File: config.mk
export PLATFORM = ihp-sg13g2
export DESIGN_NAME = regfile_mp
export DESIGN_NICKNAME = d
export VERILOG_FILES = /design/src/rtl/regfile_pkg.sv /design/src/rtl/regfile_scoreboard.sv /design/src/rtl/regfile_mp.sv
export SDC_FILE = /design/constraint.sdc
export NUM_CORES = 2
export LEC_CHECK = 0
export BUFFER_PORTS_ARGS = -buffer_cell sg13g2_buf_4
export CELL_PAD_IN_SITES_DETAIL_PLACEMENT = 1
export CELL_PAD_IN_SITES_GLOBAL_PLACEMENT = 2
export CORE_MARGIN = 20
export CORE_UTILIZATION = 47
export CTS_CLUSTER_SIZE = 6
export DETAILED_ROUTE_END_ITERATION = 10
export PLACE_DENSITY = 0.91
export SYNTH_ARGS = -nofsm -noshare
export SYNTH_HDL_FRONTEND = slang
export SYNTH_SLANG_ARGS = --single-unit
File: constraint.sdc
create_clock -name clk -period 2.4 [get_ports clk]
set_clock_uncertainty 0.05 [all_clocks]
set_input_delay 0.12 -clock clk [delete_from_list [all_inputs] [get_ports clk]]
set_output_delay 0.12 -clock clk [all_outputs]
set_load 0.02 [all_outputs]
File: src/rtl/regfile_pkg.sv
// Shared defaults and types for the multi-port register file.
package regfile_pkg;

  localparam int DEF_ADDR_WIDTH = 5;
  localparam int DEF_REG_DATA_W = 32;

  typedef logic [DEF_ADDR_WIDTH-1:0] reg_addr_t;
  typedef logic [DEF_REG_DATA_W-1:0] reg_data_t;

endpackage

File: src/rtl/regfile_scoreboard.sv
// Per-register busy bits: reservations set, writebacks clear, set wins on a tie.
module regfile_scoreboard
  import regfile_pkg::*;
#(
  parameter int ADDR_WIDTH = DEF_ADDR_WIDTH,
  parameter int NUM_RD     = 2,
  parameter int NUM_WR     = 1,
  parameter int ZERO_REG   = 1
) (
  input  logic                                clk,
  input  logic                                ares,
  input  logic [NUM_WR-1:0]                   we,
  input  logic [NUM_WR-1:0][ADDR_WIDTH-1:0]   wa,
  input  logic                                rsv_en,
  input  logic [ADDR_WIDTH-1:0]               rsv_addr,
  input  logic [NUM_RD-1:0][ADDR_WIDTH-1:0]   ra,
  input  logic [NUM_RD-1:0]                   rd_hit,
  output logic [NUM_RD-1:0]                   rbusy
);

  localparam int DEPTH = 2**ADDR_WIDTH;

  logic [DEPTH-1:0] busy;
  logic [DEPTH-1:0] busy_nxt;
  logic             rsv_ok;

  assign rsv_ok = rsv_en && !(ZERO_REG != 0 && rsv_addr == '0);

  // Clears first, then the set, so a new producer overrides the retiring one.
  always_comb begin
    busy_nxt = busy;
    for (int p = 0; p < NUM_WR; p++)
      if (we[p]) busy_nxt[wa[p]] = 1'b0;
    if (rsv_ok) busy_nxt[rsv_addr] = 1'b1;
  end

  always_ff @(posedge clk or negedge ares) begin
    if (!ares) busy <= '0;
    else       busy <= busy_nxt;
  end

  // rd_hit is only ever set when bypass is enabled: forwarded data resolves the hazard.
  always_comb begin
    rbusy = '0;
    for (int i = 0; i < NUM_RD; i++)
      rbusy[i] = busy[ra[i]] & ~rd_hit[i];
  end

endmodule

File: src/rtl/regfile_mp.sv
// Multi-port register file with hardwired x0, write-to-read bypass and busy scoreboard.
module regfile_mp
  import regfile_pkg::*;
#(
  parameter int ADDR_WIDTH = DEF_ADDR_WIDTH,
  parameter int REG_DATA_W = DEF_REG_DATA_W,
  parameter int NUM_RD     = 2,
  parameter int NUM_WR     = 1,
  parameter int ZERO_REG   = 1,
  parameter int BYPASS     = 1
) (
  input  logic                           clk,
  input  logic                           ares,
  input  logic [NUM_WR-1:0]              wen,
  input  logic [NUM_WR*ADDR_WIDTH-1:0]   waddr,
  input  logic [NUM_WR*REG_DATA_W-1:0]   wdata,
  input  logic [NUM_RD*ADDR_WIDTH-1:0]   raddr,
  output logic [NUM_RD*REG_DATA_W-1:0]   rdata,
  output logic [NUM_RD-1:0]              rbusy,
  input  logic                           rsv_en,
  input  logic [ADDR_WIDTH-1:0]          rsv_addr,
  output logic                           wr_clash
);

  localparam int DEPTH = 2**ADDR_WIDTH;

  logic [NUM_WR-1:0][ADDR_WIDTH-1:0] wa;
  logic [NUM_WR-1:0][REG_DATA_W-1:0] wd;
  logic [NUM_RD-1:0][ADDR_WIDTH-1:0] ra;
  logic [NUM_RD-1:0][REG_DATA_W-1:0] rd;
  logic [NUM_WR-1:0]                 we;
  logic [NUM_RD-1:0]                 rd_hit;
  logic                              clash;
  logic [REG_DATA_W-1:0]             mem [DEPTH];

  assign wa    = waddr;
  assign wd    = wdata;
  assign ra    = raddr;
  assign rdata = rd;

  // Writes to x0 are dropped here so they neither store, bypass, clash nor clear busy.
  always_comb begin
    we = '0;
    for (int p = 0; p < NUM_WR; p++)
      we[p] = wen[p] && !(ZERO_REG != 0 && wa[p] == '0);
  end

  always_comb begin
    clash = 1'b0;
    for (int p = 0; p < NUM_WR; p++)
      for (int q = p + 1; q < NUM_WR; q++)
        if (we[p] && we[q] && wa[p] == wa[q]) clash = 1'b1;
  end

  // Ascending port order: the highest-index port's assignment lands last and wins.
  always_ff @(posedge clk or negedge ares) begin
    if (!ares) begin
      for (int i = 0; i < DEPTH; i++) mem[ADDR_WIDTH'(i)] <= '0;
    end else begin
      for (int p = 0; p < NUM_WR; p++)
        if (we[p]) mem[wa[p]] <= wd[p];
    end
  end

  always_ff @(posedge clk or negedge ares) begin
    if (!ares) wr_clash <= 1'b0;
    else       wr_clash <= clash;
  end

  for (genvar i = 0; i < NUM_RD; i++) begin : g_rd
    logic [REG_DATA_W-1:0] val;
    logic                  hit;
    // Reset gating keeps bypass from leaking write data while ares is held.
    always_comb begin
      val = mem[ra[i]];
      hit = 1'b0;
      if (BYPASS != 0)
        for (int p = 0; p < NUM_WR; p++)
          if (we[p] && wa[p] == ra[i]) begin
            val = wd[p];
            hit = 1'b1;
          end
      if (ZERO_REG != 0 && ra[i] == '0) val = '0;
      if (!ares) val = '0;
    end
    assign rd[i]     = val;
    assign rd_hit[i] = hit;
  end

  regfile_scoreboard #(
    .ADDR_WIDTH (ADDR_WIDTH),
    .NUM_RD     (NUM_RD),
    .NUM_WR     (NUM_WR),
    .ZERO_REG   (ZERO_REG)
  ) u_sb (
    .clk      (clk),
    .ares     (ares),
    .we       (we),
    .wa       (wa),
    .rsv_en   (rsv_en),
    .rsv_addr (rsv_addr),
    .ra       (ra),
    .rd_hit   (rd_hit),
    .rbusy    (rbusy)
  );

endmodule

## Yosys cells after proc, flatten, opt, wreduce, memory -nomap -nowiden

Cells that the tools add are included.

- Flip-flop bits (word level): 1,056
- Latch bits: 0
- Memory bits (writable): 0
- Memory bits (read-only): 0
- Input bits: 56
- Output and inout port bits: 67
- Word-level logic and storage cells: 96
- Memories kept: 0

- Add/sub/neg operators: 0
- $mul: 0
- Div/mod/pow operators: 0
- Magnitude comparators: 10
- Equal/unequal tests: 2
- Shifts and indexed selects: 0
- Mux-type cells: 27
- Bitwise gates (word level): 10
- Reductions and logical operators: 14

Operators with widths:

| cell | number |
|---|---|
| bitwise mux 1024 bit | 1 |
| two-way mux 32 bit | 13 |
| binary-select mux 32 bit (select 5 bit) | 2 |
| demux 32 bit (select 5 bit) | 1 |
| bitwise AND 32 bit | 1 |
| NOT 32 bit | 1 |
| bitwise OR 32 bit | 1 |
| less-than comparator 5 x 6 -> 1 bit, second input constant | 4 |
| logical NOT 5 bit | 4 |
| >= comparator 6 bit, second input constant | 3 |
| NOT 5 -> 6 bit | 3 |
| binary-select mux 1 bit (select 5 bit) | 2 |
| demux 1 bit (select 5 bit) | 2 |
| == test 5 bit | 2 |
| >= comparator 5 x 1 -> 1 bit, second input constant | 2 |
| logical AND 1 bit | 7 |
| less-than comparator 6 x 1 -> 1 bit, second input constant | 1 |
| two-way mux 1 bit | 6 |
| bitwise AND 1 bit | 2 |
| logical NOT 1 bit | 2 |
| NOT 1 bit | 2 |
| AND reduction 2 bit | 1 |

## Longest topological paths before layout

- Depth after elaboration: 9
- Depth in mapped cells: 10
- Depth with buffers taken out: 6

## Cells and area by module

Synthesis repeated with hierarchy kept, for this count alone.

- Cells, all modules: 4,367
- Area, all modules: 103,630.1 um^2

Modules (own cells, without submodules):

| module | times used | cells each | area each (um^2) |
|---|---|---|---|
| regfile_mp | 1 | 4,183 | 100,173.6 |
| regfile_scoreboard | 1 | 184 | 3,456.4 |

## Worst setup path before layout

OpenSTA, ideal clock, no wires.

- Path type: in2out
- Start: input raddr[0]
- End: output rdata[31]
- Arrival time: 1,218 ps
- Required time: 2,230 ps
- Setup slack: 1,012 ps
- Cell stages on the path: 7
- Buffers on the path: 3
- Cell sequence: buf_8 buf_4 buf_2 mux4_1 mux2_1 a221oi_1 a21oi_1

- Cells in the longest elaborated chain, start to end: 7
- Elaborated cells between the ends (all ways): 10

RTL lines:

| element | line | source |
|---|---|---|
| start, declared | regfile_mp.sv:17 | `input logic [NUM_RD*ADDR_WIDTH-1:0] raddr,` |
| NOT 5 -> 6 bit (not written as such) | regfile_mp.sv:75 | `val = mem[ra[i]];` |
| binary-select mux 32 bit (select 5 bit) | regfile_mp.sv:75 |  |
| two-way mux 32 bit (not written as such) (2 in a row) | regfile_mp.sv:75 |  |
| two-way mux 32 bit | regfile_mp.sv:79 | `if (we[p] && wa[p] == ra[i]) begin` |
| two-way mux 32 bit (*) | regfile_mp.sv:83 | `if (ZERO_REG != 0 && ra[i] == '0) val = '0;` |
| two-way mux 32 bit (*) | regfile_mp.sv:84 | `if (!ares) val = '0;` |
| end, declared | regfile_mp.sv:18 | `output logic [NUM_RD*REG_DATA_W-1:0] rdata,` |

Every way passes the cells marked *; elsewhere a longest branch is shown, timed or not. The select of a mux whose other input is x is not followed.

## Worst setup path after layout

- Start: input raddr[0]
- End: output rdata[24]

The elaborated chain is that of the path after synthesis.

==> flow_metrics.tcl <==
set metrics [dict create \
    syn_inst 4160 \
    die_y_um 509 \
    hold_viol_final 0 \
    drive_gt1_share_pct 11.4 \
    fin_hold_ws_ns 0.108 \
    ys.flop_type "dfrbpq_1" \
    worst_slew_pin_slew_ns 0.759 \
    synth_top_cell_by_area "dfrbpq_1" \
    hpwl_um 219000 \
    critPathCaptureType "primary output" \
    fin_tns_setup_ns 0 \
    dr.pass1.iters 5 \
    seq_area_frac_synth_pct 48.5 \
    ys_types 42 \
    post-route-cell-area_um2 121000 \
    core_um2 218000 \
    clockBufferDepth 4 \
    clk_latency_ns 0.43 \
    syn_area_um2 103000 \
    setup_viol 0 \
    drv_fanout 1 \
    start_util_pct 47.5 \
    crit_arrival_ns 2.11 \
    htreeDepth 5 \
    io-pin-count 123 \
    grt_pass1_vias 42900 \
    routed_wl_um 301000 \
    grt_overflow 0 \
    max_slew_margin_pct 69.7 \
    fill_cells 12200 \
    register_area_um2 50100 \
    viasPerCell 7.95 \
    maxSlewViolCount 0 \
    dieArea_um2 259000 \
    period_share_pct 95.0 \
    cts_sinks 1023 \
    worst_ep_required_time_ns 2.23 \
    yosysWarningCount 2 \
    antennaDiodeCount 0 \
    cts_tree "done" \
    postPlaceCellArea_um2 110000 \
    rsz0062_at_grt "false" \
    power_leakage_nw 6540 \
    run_status "finished, violations left" \
    fmax_mhz 438 \
    ys_ff_latch 1023 \
    antenna_found_initial 4 \
    die_w_um 509 \
    final_antenna_net_count 0 \
    num_tap_cells 0 \
    path_class "input port to primary output" \
    grt_max_degree 17 \
    final_nets 5421 \
    place_congestion 0.527 \
    synth.area.top_cells "dfrbpq_1 (48%), mux2_1 (20%), mux4_1 (16%)" \
    io_buffers 121 \
    drc 0 \
    cap_violations 0 \
    yosysTopAreaCellShare_pct 48.5 \
    crit_fanout 8 \
    irDropWorstVdd_mv 6.03 \
    drt-initial-drc-count 3337 \
    path_clk_slew_ns 0.02 \
    grt_pass1_wl_um 416000 \
    area_growth_pct 17.3 \
    gr-usage-all-layers_pct 14.6 \
    finalNonFillerCells 5375 \
    cts_root_buffer "buf_16" \
    violations "max-fanout violations" \
    syn_area_per_cell_um2 24.9 \
    hold_path.class "input port to register" \
    mostFrequentLayoutCells "mux2_1 (1155), dfrbpq_1 (1023), buf_1 (587)" \
    detail_route.wl_per_cell_um 56.0 \
    powerDensity_nw_per_um2 453 \
    startpoint_type "input port" \
    period_minus_slack_ns 2.28 \
    detailroute.via_count 42700 \
    numCtsBuffers 220 \
    layout_commonest_cell "mux2_1" \
    placedCellCount 5095 \
    multi_input_area_um2 47100 \
    rows 123 \
]
==> state kept, by name, summed over array words and instances (netlist names) <==
signal and flops:
mem 992, u_sb.busy 31
==> Yosys cell counts, types with 19 or more instances <==
| master | number |
|---|---|
| nand2_1 | 100 |
| nor2b_1 | 39 |
| o21ai_1 | 195 |
| dfrbpq_1 | 1023 |
| inv_1 | 19 |
| and2_1 | 24 |
| mux4_1 | 437 |
| buf_8 | 38 |
| nand3_1 | 43 |
| nor3_1 | 31 |
| nand2b_1 | 89 |
| nor2_1 | 109 |
| buf_4 | 104 |
| mux2_1 | 1155 |
| a21oi_1 | 59 |
| buf_2 | 189 |
| buf_1 | 190 |
| a21o_1 | 21 |
| or2_1 | 31 |
| a221oi_1 | 82 |
| a22oi_1 | 101 |
==> critical path, cell delays in order <==
cell and delay, ns:
buf_4 0.15, buf_8 0.12, buf_8 0.09, buf_1 0.26
buf_2 0.26, mux2_1 0.21, a221oi_1 0.20, o21ai_1 0.10
a221oi_1 0.26, a21oi_1 0.19, buf_4 0.13
==> what timing repair did <==
| action | in CTS | in global routing |
|---|---|---|
| endpoints found under the hold margin | 434 | 0 |
| gates resized for setup | 0 | 1 |
| setup endpoints to repair | 0 | 1 |
| setup buffers | 0 | 0 |
| hold buffers | 48 | 0 |
==> final cells by class <==
type                            count  share of cell area (%)
Multi-Input combinational cell   2582                    38.9
Sequential cell                  1023                    41.3
Clock buffer                      232                    8.66
Tie cell                          513                    3.07
Inverter                           21                   0.100
Timing Repair Buffer             1004                    8.01
==> where the power goes <==
part | total, mW | switching [mW] | internal [mW]
sequential | 28.4 | 1.61 | 26.8
combinational | 6.33 | 2.72 | 3.61
clock | 20.3 | 6.31 | 14.0
total | 55.0 | 10.6 | 44.4
==> final timing paths <==
check                                   start            end  slack (ns)  cells after the start
worst max-delay path                 raddr[0]      rdata[24]        0.12                     11
worst min-delay path                 waddr[4]   u_sb.busy[6]        0.11                      5
worst max register to register  u_sb.busy[13]  u_sb.busy[13]        1.53                      3
worst min register to register   u_sb.busy[7]   u_sb.busy[7]        0.26                      2
max in group asynchronous                ares       mem[754]        0.83                      7
min in group asynchronous                ares       mem[895]        0.15                      2
==> logic make-up (layout without fill, tap and decap cells) <==
| group | after synthesis | after routing | synth area share [%] |
|---|---|---|---|
| flip-flops | 1023 | 1023 | 48.5 |
| other | 2 | 513 | 0.0140 |
| AND/OR/NAND/NOR | 522 | 522 | 4.37 |
| AO/OA/AOI/OAI | 459 | 459 | 4.71 |
| buffers and inverters | 553 | 1257 | 5.92 |
| XOR/XNOR | 9 | 9 | 0.126 |
| multiplexers | 1592 | 1592 | 36.4 |
==> through the flow <==
stage / worst slack [ns] / total power [mW] / util (%)
after floorplan: 1.01 / 32.3 / -
after global placement: 0.142 / 34.1 / 50.5
after detailed placement: 0.113 / 34.4 / 50.5
after CTS: 0.0688 / 54.6 / 55.7
after global routing: 0.0785 / 56.1 / 55.7
final: 0.119 / 55.0 / 55.7
==> routing by layer <==
| layer | routed length (µm) | global-route usage, % |
|---|---|---|
| Metal2 | 145000 | 34.8 |
| Metal3 | 134000 | 23.4 |
| Metal4 | 21200 | 1.38 |
| Metal5 | 675 | 0.0183 |
(Power assumes the default switching activity.)
